File: config.mk
export PLATFORM = asap7
export DESIGN_NAME = fabric_load_arbiter
export DESIGN_NICKNAME = d
export VERILOG_FILES = /design/src/rtl/fabric_load_arbiter.sv
export SDC_FILE = /design/constraint.sdc
export NUM_CORES = 1
export LEC_CHECK = 0
export BUFFER_PORTS_ARGS = -buffer_cell BUFx2_ASAP7_75t_R
export CORE_ASPECT_RATIO = 1.4
export CORE_MARGIN = 1.2
export CORE_UTILIZATION = 40
export CORNER = BC
export CTS_BUF_LIST = BUFx2_ASAP7_75t_R
export CTS_CLUSTER_DIAMETER = 40
export CTS_CLUSTER_SIZE = 12
export DETAILED_ROUTE_END_ITERATION = 10
export GPL_ROUTABILITY_DRIVEN = 0
export GPL_TIMING_DRIVEN = 0
export PLACE_DENSITY = 0.9
export SLEW_MARGIN = 15
export SYNTH_ARGS = -nofsm -noshare
export SYNTH_HDL_FRONTEND = slang
export SYNTH_SLANG_ARGS = --single-unit
export TNS_END_PERCENT = 30
File: constraint.sdc
# times in ps, capacitances in fF
create_clock -name clk -period 330 [get_ports clk]
set_input_delay 82.5 -clock clk [delete_from_list [all_inputs] [get_ports clk]]
set_output_delay 82.5 -clock clk [all_outputs]
set_load 3 [all_outputs]
File: src/rtl/fabric_load_arbiter.sv
// Round-robin arbiter sharing one memory load port among NUM_REQ PEs, with an
// in-order ID FIFO steering responses back. Optional counters: FABRIC_LOAD_ARB_PERF_EN.
module fabric_load_arbiter #(
  parameter int unsigned NUM_REQ         = 4,
  parameter int unsigned ADDR_WIDTH      = 32,
  parameter int unsigned DATA_WIDTH      = 32,
  parameter int unsigned MAX_OUTSTANDING = 8
) (
  input  logic                              clk,
  input  logic                              rst_n,
  input  logic [NUM_REQ-1:0]                req_valid,
  output logic [NUM_REQ-1:0]                req_ready,
  input  logic [NUM_REQ*ADDR_WIDTH-1:0]     req_addr,
  output logic                              mem_addr_valid,
  input  logic                              mem_addr_ready,
  output logic [ADDR_WIDTH-1:0]             mem_addr_data,
  input  logic                              mem_data_valid,
  output logic                              mem_data_ready,
  input  logic [DATA_WIDTH-1:0]             mem_data_data,
  output logic [NUM_REQ-1:0]                resp_valid,
  input  logic [NUM_REQ-1:0]                resp_ready,
  output logic [NUM_REQ*DATA_WIDTH-1:0]     resp_data,
  output logic [$clog2(MAX_OUTSTANDING):0]  outstanding,
`ifdef FABRIC_LOAD_ARB_PERF_EN
  output logic [NUM_REQ*16-1:0]             perf_grants,
  output logic [15:0]                       perf_full_cycles,
`endif
  output logic                              err_unexpected
);

  localparam int unsigned ID_W  = (NUM_REQ > 1) ? $clog2(NUM_REQ) : 1;
  localparam int unsigned PTR_W = $clog2(MAX_OUTSTANDING);
  localparam int unsigned CNT_W = PTR_W + 1;

  logic [ID_W-1:0]  ptr_q, ptr_d;
  logic             lock_q, lock_d;
  logic [ID_W-1:0]  grant_q, grant_d;
  logic [ID_W-1:0]  fifo_q [MAX_OUTSTANDING];
  logic [ID_W-1:0]  fifo_d [MAX_OUTSTANDING];
  logic [PTR_W-1:0] wr_ptr_q, wr_ptr_d;
  logic [PTR_W-1:0] rd_ptr_q, rd_ptr_d;
  logic [CNT_W-1:0] count_q, count_d;
  logic             err_q, err_d;

  logic             full, empty, arb_found, addr_valid, issue, pop;
  logic [ID_W-1:0]  arb_idx, grant, head;
  int unsigned      scan;

  // Rotating priority search starting at the round-robin pointer.
  always_comb begin
    arb_found = 1'b0;
    arb_idx   = '0;
    scan      = 0;
    for (int i = 0; i < NUM_REQ; i++) begin
      scan = (32'(ptr_q) + 32'(i)) % NUM_REQ;
      if (!arb_found && req_valid[scan]) begin
        arb_found = 1'b1;
        arb_idx   = ID_W'(scan);
      end
    end
  end

  // A locked grant is held regardless of FIFO state; it was taken with space available.
  always_comb begin
    full       = (count_q == CNT_W'(MAX_OUTSTANDING));
    empty      = (count_q == '0);
    grant      = lock_q ? grant_q : arb_idx;
    addr_valid = lock_q || (!full && arb_found);
    issue      = addr_valid && mem_addr_ready;
    head       = fifo_q[rd_ptr_q];
    pop        = mem_data_valid && !empty && resp_ready[head];
  end

  always_comb begin
    ptr_d    = ptr_q;
    lock_d   = lock_q;
    grant_d  = grant;
    fifo_d   = fifo_q;
    wr_ptr_d = wr_ptr_q;
    rd_ptr_d = rd_ptr_q;
    count_d  = count_q;
    err_d    = err_q || (mem_data_valid && empty);
    if (issue) begin
      ptr_d            = (grant == ID_W'(NUM_REQ - 1)) ? '0 : grant + ID_W'(1);
      lock_d           = 1'b0;
      fifo_d[wr_ptr_q] = grant;
      wr_ptr_d         = wr_ptr_q + PTR_W'(1);
    end else if (addr_valid) begin
      lock_d = 1'b1;
    end
    if (pop) begin
      rd_ptr_d = rd_ptr_q + PTR_W'(1);
    end
    case ({issue, pop})
      2'b10:   count_d = count_q + CNT_W'(1);
      2'b01:   count_d = count_q - CNT_W'(1);
      default: count_d = count_q;
    endcase
  end

  always_ff @(posedge clk or negedge rst_n) begin
    if (!rst_n) begin
      ptr_q    <= '0;
      lock_q   <= 1'b0;
      grant_q  <= '0;
      wr_ptr_q <= '0;
      rd_ptr_q <= '0;
      count_q  <= '0;
      err_q    <= 1'b0;
      for (int i = 0; i < MAX_OUTSTANDING; i++) fifo_q[i] <= '0;
    end else begin
      ptr_q    <= ptr_d;
      lock_q   <= lock_d;
      grant_q  <= grant_d;
      wr_ptr_q <= wr_ptr_d;
      rd_ptr_q <= rd_ptr_d;
      count_q  <= count_d;
      err_q    <= err_d;
      for (int i = 0; i < MAX_OUTSTANDING; i++) fifo_q[i] <= fifo_d[i];
    end
  end

  assign mem_addr_valid = addr_valid;
  assign mem_addr_data  = req_addr[32'(grant)*ADDR_WIDTH +: ADDR_WIDTH];
  assign req_ready      = issue ? (NUM_REQ'(1) << grant) : '0;
  assign resp_valid     = (mem_data_valid && !empty) ? (NUM_REQ'(1) << head) : '0;
  assign mem_data_ready = !empty && resp_ready[head];
  assign resp_data      = {NUM_REQ{mem_data_data}};
  assign outstanding    = count_q;
  assign err_unexpected = err_q;

`ifdef FABRIC_LOAD_ARB_PERF_EN
  logic [15:0] perf_grants_q [NUM_REQ];
  logic [15:0] perf_grants_d [NUM_REQ];
  logic [15:0] perf_full_q, perf_full_d;

  // Saturating event counters.
  always_comb begin
    perf_grants_d = perf_grants_q;
    perf_full_d   = perf_full_q;
    if (issue && perf_grants_q[grant] != 16'hFFFF) begin
      perf_grants_d[grant] = perf_grants_q[grant] + 16'd1;
    end
    if (full && |req_valid && perf_full_q != 16'hFFFF) begin
      perf_full_d = perf_full_q + 16'd1;
    end
  end

  always_ff @(posedge clk or negedge rst_n) begin
    if (!rst_n) begin
      perf_full_q <= '0;
      for (int i = 0; i < NUM_REQ; i++) perf_grants_q[i] <= '0;
    end else begin
      perf_full_q <= perf_full_d;
      for (int i = 0; i < NUM_REQ; i++) perf_grants_q[i] <= perf_grants_d[i];
    end
  end

  always_comb begin
    perf_grants = '0;
    for (int i = 0; i < NUM_REQ; i++) perf_grants[i*16 +: 16] = perf_grants_q[i];
  end
  assign perf_full_cycles = perf_full_q;
`endif

endmodule

==> summary.txt, run 1 <==
Worst setup path
  • Reg-to-Reg End: outstanding[1]$_DFFE_PN0P_
  • Critical path buffers and inverters: 4
  • Arrival time worst endpoint: 289 ps
  • Top delay family on crit path: compound AO/OA/AOI/OAI gates
  • Setup CP Type: register to output pin
  • Cell Chain, Critical Path: NAND2x1 -> AND4x1 -> AOI221x1 -> AO32x2 -> INVx2 -> BUFx6f -> BUFx6f -> AND2x2 -> AO21x1 -> OA21x2 -> BUFx2
  • Max FO, Critical Path: 10
  • Cell repeated most along the worst path: BUFx6f
  • Crit. End Element: output pin
  • Worst r2r src: rd_ptr_q[2]$_DFFE_PN0P_
  • CP max stage cell: DFFASRHQNx1
  • CP peak stage delay: 60 ps
  • Startpoint Class: register
  • R2r setup slk: -17 ps
  • Worst R2R Path Depth: 12
  • CP required: 248 ps

Status
  • Failing checks: negative setup slack
  • Status: finished, violations left

Route
  • Initial drt markers: 88
  • Drt wl/cell: 1.90 um
  • Routed wl M4: 340 um
  • Post-route DRC: 0
  • Vias: 6,214
  • Final WL: 1.98 mm
  • DR WL M3: 908 um
  • Avg Vias per Cell: 5.98
  • Remaining antenna violation count: 0
  • Routed M2 length: 545 um
  • TritonRoute pass-1 iters: 4

Layout
  • Multi-input combinational cell area: 34.6 sq um
  • Core Util, Final: 60.2%
  • Ant diodes: 0
  • Final nets: 1,106
  • Most common cell after layout, fill and taps aside: BUFx2
  • Area delta synth->final: 47.2%
  • Fraction of layout cells with a size suffix above 1: 73.2%
  • Commonest non-fill, non-tap cells in the layout: BUFx2 (453), AND2x2 (110), AO21x1 (49), OA21x2 (47), OR3x1 (35)
  • Sequential cell area: 12.1 sq um
  • Cell area after layout: 88.9 sq um
  • Filler instances: 748

CTS
  • Htree depth: 2
  • CTS Buffer Depth: 2
  • Clock latency on the worst-skew pair: 38 ps
  • Root buffer cell: BUFx2
  • CTS tree: done
  • Clk pin slew, worst setup/hold paths: 23 ps
  • TritonCTS buffer count: 5
  • CTS Hold Buffers Added: 0
  • Clock sink total: 32

Timing
  • Clock skew: 3.42 ps
  • Final hold violation count: 0
  • Final setup vio count: 39
  • Least-Margin Pin Slew: 117 ps
  • Slew Limit Fails: 0
  • Fmax: 2700 MHz
  • Tmin final: 371 ps
  • Slew margin rel.: 63.5%
  • RSZ-0062 raised after global routing: true
  • Crit path setup slack, layout: -41.0 ps
  • Fin crit share: 112%

Yosys
  • Syn Inst Count: 580
  • Yosys warnings: 1
  • Synthesized-area fraction occupied by adder cells: 0.338%
  • Ys flop type: DFFASRHQNx1
  • FFs w/ async S/R, synth: 100%
  • Distinct cells, synth: 35
  • Combinational family with the most area after synthesis: simple AND/OR/NAND/NOR gates
  • Simple-gate share of the synthesized area: 33.1%
  • XOR/XNOR share of the synthesized area: 1.62%
  • Synth Register Bits: 32
  • Synthesized cell area: 60.4 sq um
  • Seq/Total Area, Yosys: 20.1%
  • Area fraction in compound gates after synthesis: 22.2%
  • Synthesized area per cell: 0.104 sq um

Power and ir drop
  • Leakage: 54.9 nW
  • Net Sw Frac: 43.8%
  • P_int: 1.10 mW
  • Clock Power Share: 3.7%
  • Switching power: 853 uW
  • Gate power share: 80.1%
  • Power Dens Cells: 21,900 mW/mm^2
  • Worst vdd ir: 0.00857 V
  • Part of the power in registers: 16.2%

Floorplan
  • IO Pins: 347
  • Placement row count: 53
  • Core area: 148 sq um
  • Initial core utilization: 40.9%
  • Die area: 216 sq um
  • Die span in y: 16.9 um
  • Die Wd: 12.8 um

Placement
  • DP HPWL: 1.74 mm
  • Number of port buffers: 313
  • Dpl cell area: 87.6 sq um

Hold path
  • Min-Delay Endpoint: err_unexpected$_DFF_PN0_
  • HP Class: register to register
  • Hold path depth: 1
  • Hold path start: err_unexpected$_DFF_PN0_

GRT
  • Total grt overflow: 0
  • First-pass GRT wire length: 2.98 mm
  • Largest net degree at the start of global routing: 33
  • Total track usage: 10.5%
  • Number of global-route vias before repair: 6,030

Flow run
  • Maximum Capacitance Violations: 0
[registers in the layout, summed over array words and instances (netlist names)]
register,flops
fifo_q,16
grant_q,2
lock_q,1
outstanding,4
err_unexpected,1
ptr_q,2
rd_ptr_q,3
wr_ptr_q,3
[kinds of logic after synthesis]
kind of cell    after synthesis
xor+xnor                      6
other cells                   1
flops                        32
fa+ha+maj                     1
buf+inv                     190
simple gates                220
compound gates              130
[worst max path at each step]
stage / startpoint / to / slack [ps] / depth (start not counted)
finish: ptr_q[0]$_DFFE_PN0P_ / mem_addr_data[23] / -41 / 11
global route: ptr_q[0]$_DFFE_PN0P_ / mem_addr_data[28] / -52 / 11
CTS: ptr_q[0]$_DFFE_PN0P_ / mem_addr_data[28] / -40 / 11
detailed placement: req_valid[2] / mem_addr_data[28] / -57 / 10
global placement: req_valid[2] / mem_addr_data[27] / -54 / 10
floorplan: req_valid[2] / mem_addr_data[25] / 3 / 8
[Yosys cell counts (3+ instances only)]
library cell / count / area share (%)
XNOR2x2: 5 / 1.3
BUFx2: 147 / 18
OR4x1: 8 / 1.4
OR3x1: 35 / 5.1
AOI221x1: 3 / 1.0
AO22x1: 3 / 0.65
NAND2x1: 13 / 1.9
AND3x1: 12 / 1.7
OA211x2: 11 / 2.1
AND4x1: 7 / 1.2
DFFASRHQNx1: 32 / 20
BUFx6f: 6 / 1.4
AND4x2: 5 / 0.97
AO21x1: 49 / 7.1
OR2x2: 4 / 0.58
NOR2x1: 18 / 2.6
INVx1: 25 / 1.8
AND2x2: 110 / 16
INVx2: 4 / 0.39
AOI21x1: 4 / 0.77
OA21x2: 47 / 7.9
OAI21x1: 7 / 1.4
BUFx3: 8 / 1.2
[worst reg2reg max path, stage by stage, from the launching register on]
cell         delay, ps
DFFASRHQNx1         60
AND2x2              23
OA211x2             29
AO21x1              22
OA21x2              20
OA211x2             28
BUFx6f              21
NOR2x2              12
NOR2x1              13
FAx1                52
AND2x2              23
OAI21x1              5
AND4x2              25
[stage by stage]
step	instances	hold WS, ps	setup WS [ps]	power, mW	setup TNS [ps]
2_1_floorplan	611	35.8	3.28	1.53	0
3_3_place_gp	1030	37.0	-54.2	1.84	-1747
3_5_place_dp	1030	37.6	-56.9	1.85	-1821
4_1_cts	1039	37.8	-39.6	1.95	-1345
5_1_grt	1039	39.6	-51.7	2.02	-1745
6_report	1039	37.5	-41.0	1.95	-1361
[power by group through the flow]
stage	Sequential [mW]	Clock [mW]	Combinational, mW
final	0.315	0.0716	1.56
after global routing	0.320	0.0761	1.62
after CTS	0.315	0.0718	1.56
after detailed placement	0.320	0	1.53
after global placement	0.318	0	1.52
after floorplan	0.311	0	1.22
[layer usage]
layer  global-route usage (%)  share of wire [%]  vias to the layer above
M5                       5.34                9.2                        2
M4                       7.72                 17                      185
M3                       21.0                 46                      550
M7                          0                  0                        -
M6                          0                  0                        0
M2                       17.7                 28                     3008
M1                          -                  -                     2469
[area by class of cell]
class / count / area share [%]
buffer: 161 / 14.4
clock buffer: 5 / 0.410
clock inverter: 2 / 0.131
inverter: 29 / 1.53
multi-input combinational: 357 / 38.9
sequential: 32 / 13.7
tap: 106 / 3.48
tie: 32 / 1.58
timing repair buffer: 315 / 25.9
[repair_timing]
action	4_1_cts	5_1_grt
setup buffers	2	0
cloned	0	0
gates resized for setup	26	2
pin swaps	3	0
endpoints found under the setup margin	39	39
No activity file was read; power rests on OpenSTA's default activity.
==> run 2: changes to the inputs <==
- BUFFER_PORTS_ARGS: -buffer_cell BUFx2_ASAP7_75t_R -> default
- CORE_UTILIZATION: 40 -> 60
- DONT_BUFFER_PORTS: default -> 1
- PLACE_DENSITY: 0.9 -> 0.87
- clock period: 330 -> 349 ps (I/O delays scaled with it)
==> summary.txt, run 2 (synthesis gave the netlist of run 1 again) <==
Status
  • Status: finished, violations left
  • Failing checks: negative setup slack

Worst setup path
  • Top delay family on crit path: compound AO/OA/AOI/OAI gates
  • Max FO, Critical Path: 10
  • Setup CP Type: register to output pin
  • CP peak stage delay: 50 ps
  • Critical path origin: ptr_q[0]$_DFFE_PN0P_
  • Critical path buffers and inverters: 4
  • Cell Chain, Critical Path: INVx1 -> AND3x1 -> AOI221x1 -> AO32x2 -> INVx3 -> BUFx6f -> BUFx12f -> AND2x2 -> AO21x1 -> OA21x2
  • Crit. End Element: output pin
  • CP required: 262 ps
  • Startpoint Class: register
  • R2r setup slk: 0.7 ps
  • CP max stage cell: DFFASRHQNx1
  • Worst r2r src: rd_ptr_q[2]$_DFFE_PN0P_
  • Arrival time worst endpoint: 270 ps

Timing
  • Final setup vio count: 32
  • Final hold violation count: 0
  • Fin crit share: 102%
  • Clock skew: 3.73 ps
  • Least-Margin Pin Slew: 60.1 ps
  • Crit path setup slack, layout: -7.86 ps
  • Tmin final: 357 ps
  • Hold_ws: 29.6 ps
  • Slew Limit Fails: 0
  • RSZ-0062 raised after global routing: true
  • Setup tns final: -198 ps
  • Slew margin rel.: 81.2%
  • Fmax: 2800 MHz

GRT
  • Grt M4 use: 10.8%
  • Busiest layer in global routing: M3
  • Total track usage: 13.5%
  • Largest net degree at the start of global routing: 33
  • First-pass GRT wire length: 2.72 mm
  • Number of global-route vias before repair: 5,118
  • M2 usage: 23.9%
  • Total grt overflow: 0
  • M3 Resource Use GR: 25.5%

CTS
  • Clock latency on the worst-skew pair: 38 ps
  • Clock sink total: 32
  • CTS Buffer Depth: 2
  • Clk pin slew, worst setup/hold paths: 23 ps
  • TritonCTS buffer count: 5
  • Root buffer cell: BUFx2
  • CTS tree: done
  • Htree depth: 2

Power and ir drop
  • Clock Power Share: 4.2%
  • Gate power share: 78.5%
  • Final Power: 1.71 mW
  • Worst vdd ir: 0.00714 V
  • Power Dens Cells: 25,600 mW/mm^2
  • Net Sw Frac: 45.4%
  • Leakage: 42.5 nW
  • Part of the power in registers: 17.3%
  • Switching power: 778 uW
  • P_int: 934 uW

Route
  • Routed wl M4: 363 um
  • Vias: 5,150
  • Routed M2 length: 519 um
  • Remaining antenna violation count: 0
  • Final WL: 1.85 mm
  • Avg Vias per Cell: 7.23
  • TritonRoute pass-1 iters: 4
  • Drt wl/cell: 2.59 um
  • Post-route DRC: 0
  • DR WL M3: 813 um
  • Initial drt markers: 84

Floorplan
  • Die area: 155 sq um
  • Placement row count: 43
  • IO Pins: 347
  • Die span in y: 14.3 um
  • Initial core utilization: 61.7%
  • Core area: 97.8 sq um
  • Die Wd: 10.9 um

Layout
  • Final nets: 798
  • Sequential cell area: 12.1 sq um
  • Commonest non-fill, non-tap cells in the layout: BUFx2 (147), AND2x2 (110), AO21x1 (49), OA21x2 (47), OR3x1 (35)
  • Most common cell after layout, fill and taps aside: BUFx2
  • Multi-input combinational cell area: 34.7 sq um
  • Filler instances: 541
  • Max FFs per register: 16
  • Largest Register: fifo_q
  • Fraction of layout cells with a size suffix above 1: 60.2%
  • Core Util, Final: 68.4%
  • Ant diodes: 0
  • Area delta synth->final: 10.8%

Placement
  • DP HPWL: 1.58 mm
  • Number of port buffers: 0

Flow run
  • Maximum Capacitance Violations: 0

Hold path
  • HP Class: input port to asynchronous set/reset pin
-- run 2: power groups by stage --
stage	registers, mW	logic (mW)	clock network (mW)
3_3_place_gp	0.301	1.24	0
5_1_grt	0.300	1.39	0.0752
6_report	0.297	1.34	0.0711
3_5_place_dp	0.302	1.25	0
4_1_cts	0.296	1.28	0.0703
2_1_floorplan	0.294	1.15	0
-- run 2: worst paths after layout --
check                                              to  cells past startpoint
setup reg to reg           outstanding[1]$_DFFE_PN0P_                     12
setup / recovery                     mem_addr_data[9]                     10
hold reg to reg              err_unexpected$_DFF_PN0_                      1
min in group clk             err_unexpected$_DFF_PN0_                      1
hold / removal                rd_ptr_q[1]$_DFFE_PN0P_                      0
max in group asynchronous        ptr_q[0]$_DFFE_PN0P_                      0
-- run 2: per-layer routing --
metal  share of wire [%]  vias to the layer above
M7                     0                        -
M6                     0                        0
M5                   8.2                        0
M4                    20                      177
M3                    44                      636
M2                    28                     2482
M1                     -                     1855
-- run 2: worst reg2reg max path, stage delays in order, from the launching register on --
cell	delay, ps
DFFASRHQNx1	59
AND2x2	23
OA211x2	29
AO21x1	23
OA21x2	21
OA21x2	22
BUFx3	24
NOR2x2	15
NOR2x1	13
FAx1	53
AND2x2	25
OAI21x1	6
AND4x2	25
-- run 2: repair_timing --
item,in CTS,in global routing
pin swaps,1,3
setup endpoints to repair,36,36
hold endpoints to repair,0,0
gates resized for setup,13,27
hold buffers,0,0
cloned,1,5
setup buffers,1,1
-- run 2: cell type report --
class	count	area share, %
well taps	86	3.75
clock buffers	5	0.545
clock inverters	3	0.262
repair buffers	7	1.35
inverters	29	2.01
multi-input cells	357	51.9
flip-flops and latches	32	18.1
plain buffers	161	20.0
tie cells	32	2.09
-- run 2: per-stage QoR --
step                      worst slack [ps]  instances  instance area, sq um
after floorplan                       12.8        611                  61.7
after global placement               -8.91        697                  64.2
after detailed placement             -11.3        697                  64.2
after CTS                            -4.09        707                  65.3
after global routing                 -15.0        712                  66.9
final                                -7.86        712                  66.9
==> run 3: changes to the inputs <==
- PLACE_DENSITY: 0.87 -> 0.78
==> summary.txt, run 3 (synthesis gave the netlist of run 1 again) <==
Status
  • Status: finished, violations left
  • Failing checks: negative setup slack

Route
  • Post-route DRC: 0
  • Remaining antenna violation count: 0
  • Vias: 5,170
  • Drt wl/cell: 2.54 um
  • Initial drt markers: 72
  • Avg Vias per Cell: 7.22
  • Final WL: 1.82 mm
  • TritonRoute pass-1 iters: 4

GRT
  • Largest net degree at the start of global routing: 33
  • Busiest layer in global routing: M3
  • Total grt overflow: 0
  • First-pass GRT wire length: 2.68 mm
  • M3 Resource Use GR: 25.3%
  • Number of global-route vias before repair: 5,004
  • Total track usage: 13.3%
  • Grt M4 use: 10.5%
  • M2 usage: 23.0%

Timing
  • Final hold violation count: 0
  • Hold_ws: 28.5 ps
  • Final setup vio count: 32
  • Slew Limit Fails: 0
  • Slew margin rel.: 81.3%
  • Crit path setup slack, layout: -6.77 ps
  • Clock skew: 3.40 ps
  • Tmin final: 356 ps
  • Fmax: 2810 MHz
  • Fin crit share: 102%
  • RSZ-0062 raised after global routing: true
  • Least-Margin Pin Slew: 59.9 ps
  • Setup tns final: -183 ps

Power and ir drop
  • Part of the power in registers: 17.1%
  • Leakage: 43.8 nW
  • Switching power: 779 uW
  • Power Dens Cells: 25,600 mW/mm^2
  • Net Sw Frac: 44.9%
  • Clock Power Share: 4.4%
  • P_int: 956 uW
  • Gate power share: 78.5%
  • Worst vdd ir: 0.00722 V

Floorplan
  • Die Wd: 10.9 um
  • Placement row count: 43
  • Die span in y: 14.3 um
  • Core area: 97.8 sq um
  • IO Pins: 347
  • Die area: 155 sq um
  • Initial core utilization: 61.7%

Worst setup path
  • Reg-to-Reg End: outstanding[1]$_DFFE_PN0P_
  • Max FO, Critical Path: 5
  • Arrival time worst endpoint: 269 ps
  • Setup CP Type: register to output pin
  • Crit. End Element: output pin
  • Worst R2R Path Depth: 12
  • R2r setup slk: 0.2 ps
  • Worst r2r src: rd_ptr_q[2]$_DFFE_PN0P_
  • Startpoint Class: register
  • CP required: 262 ps

Layout
  • Final nets: 802
  • Area delta synth->final: 12.4%
  • Max FFs per register: 16
  • Largest Register: fifo_q
  • Ant diodes: 0
  • Commonest non-fill, non-tap cells in the layout: BUFx2 (148), AND2x2 (100), AO21x1 (49), OA21x2 (47), OR3x1 (35)
  • Fraction of layout cells with a size suffix above 1: 60.5%
  • Most common cell after layout, fill and taps aside: BUFx2

Hold path
  • HP Class: input port to asynchronous set/reset pin

Flow run
  • Maximum Capacitance Violations: 0

CTS
  • TritonCTS buffer count: 5
  • CTS tree: done
  • Root buffer cell: BUFx2
  • Htree depth: 2
  • Clk pin slew, worst setup/hold paths: 24 ps
  • CTS Buffer Depth: 2
  • Clock sink total: 32
  • Clock latency on the worst-skew pair: 38 ps

Placement
  • DP HPWL: 1.54 mm
  • Number of port buffers: 0
## run 3: cell types whose count changed in the layout (fill, tap and decap cells not counted), moves of 2 or more
cell,change
BUFx6f,-3
BUFx4f,+2
BUFx3,+4
AND2x4,+10
AND2x2,-10
## run 3: power groups by stage
stage	sequential (mW)	clock (mW)	combinational [mW]
final	0.297	0.0758	1.36
after global routing	0.302	0.0799	1.41
after CTS	0.297	0.0755	1.34
after detailed placement	0.302	0	1.25
after global placement	0.301	0	1.24
after floorplan	0.294	0	1.15
## run 3: per-layer routing
metal | wire, um | share of wire [%] | vias up
M1 | - | - | 1863
M2 | 512 | 28 | 2538
M3 | 796 | 44 | 575
M4 | 338 | 19 | 194
M5 | 169 | 9.3 | 0
M6 | 0 | 0 | 0
M7 | 0 | 0 | -
## run 3: repair_timing
item                                    CTS  global route
gates resized for setup                  37            14
pin swaps                                 3             1
cloned                                    6             0
hold buffers                              0             0
endpoints found under the hold margin     0             0
setup buffers                             4             1
endpoints found under the setup margin   36            36
## run 3: final cells by class
cell class	instances	area, sq um
plain buffers	161	13.3
well taps	86	2.51
clock inverters	2	0.146
fillers	592	29.9
repair buffers	11	1.36
multi-input cells	357	35.2
clock buffers	6	0.437
tie cells	32	1.40
inverters	29	1.36
flip-flops and latches	32	12.1
## run 3: worst max-delay path by stage
stage,startpoint,to,slack (ps),depth (start not counted)
2_1_floorplan,req_valid[2],mem_addr_data[25],13,8
3_3_place_gp,req_valid[2],mem_addr_data[25],-11,8
3_5_place_dp,req_valid[2],mem_addr_data[28],-14,8
4_1_cts,ptr_q[0]$_DFFE_PN0P_,mem_addr_data[9],-5,9
5_1_grt,ptr_q[0]$_DFFE_PN0P_,mem_addr_data[13],-15,9
6_report,ptr_q[0]$_DFFE_PN0P_,mem_addr_data[26],-7,10
## run 3: per-stage QoR
step	power (mW)	utilization [%]	std cells	setup WS, ps	area [sq um]
finish	1.74	69.4	716	-6.77	67.9
global route	1.79	69.4	716	-15.4	67.9
CTS	1.72	68.7	715	-5.44	67.2
detailed placement	1.55	65.7	697	-13.8	64.2
global placement	1.54	65.7	697	-11.0	64.2
floorplan	1.44	-	611	12.8	61.7
## run 3: worst max-delay path, stage by stage, from the launching register on
cell and delay, ps:
DFFASRHQNx1 56, BUFx3 22, AND2x4 14, AOI221x1 11, AO32x2 29, INVx3 10
BUFx6f 18, BUFx6f 16, AND2x2 14, AO21x1 15, OA21x2 21
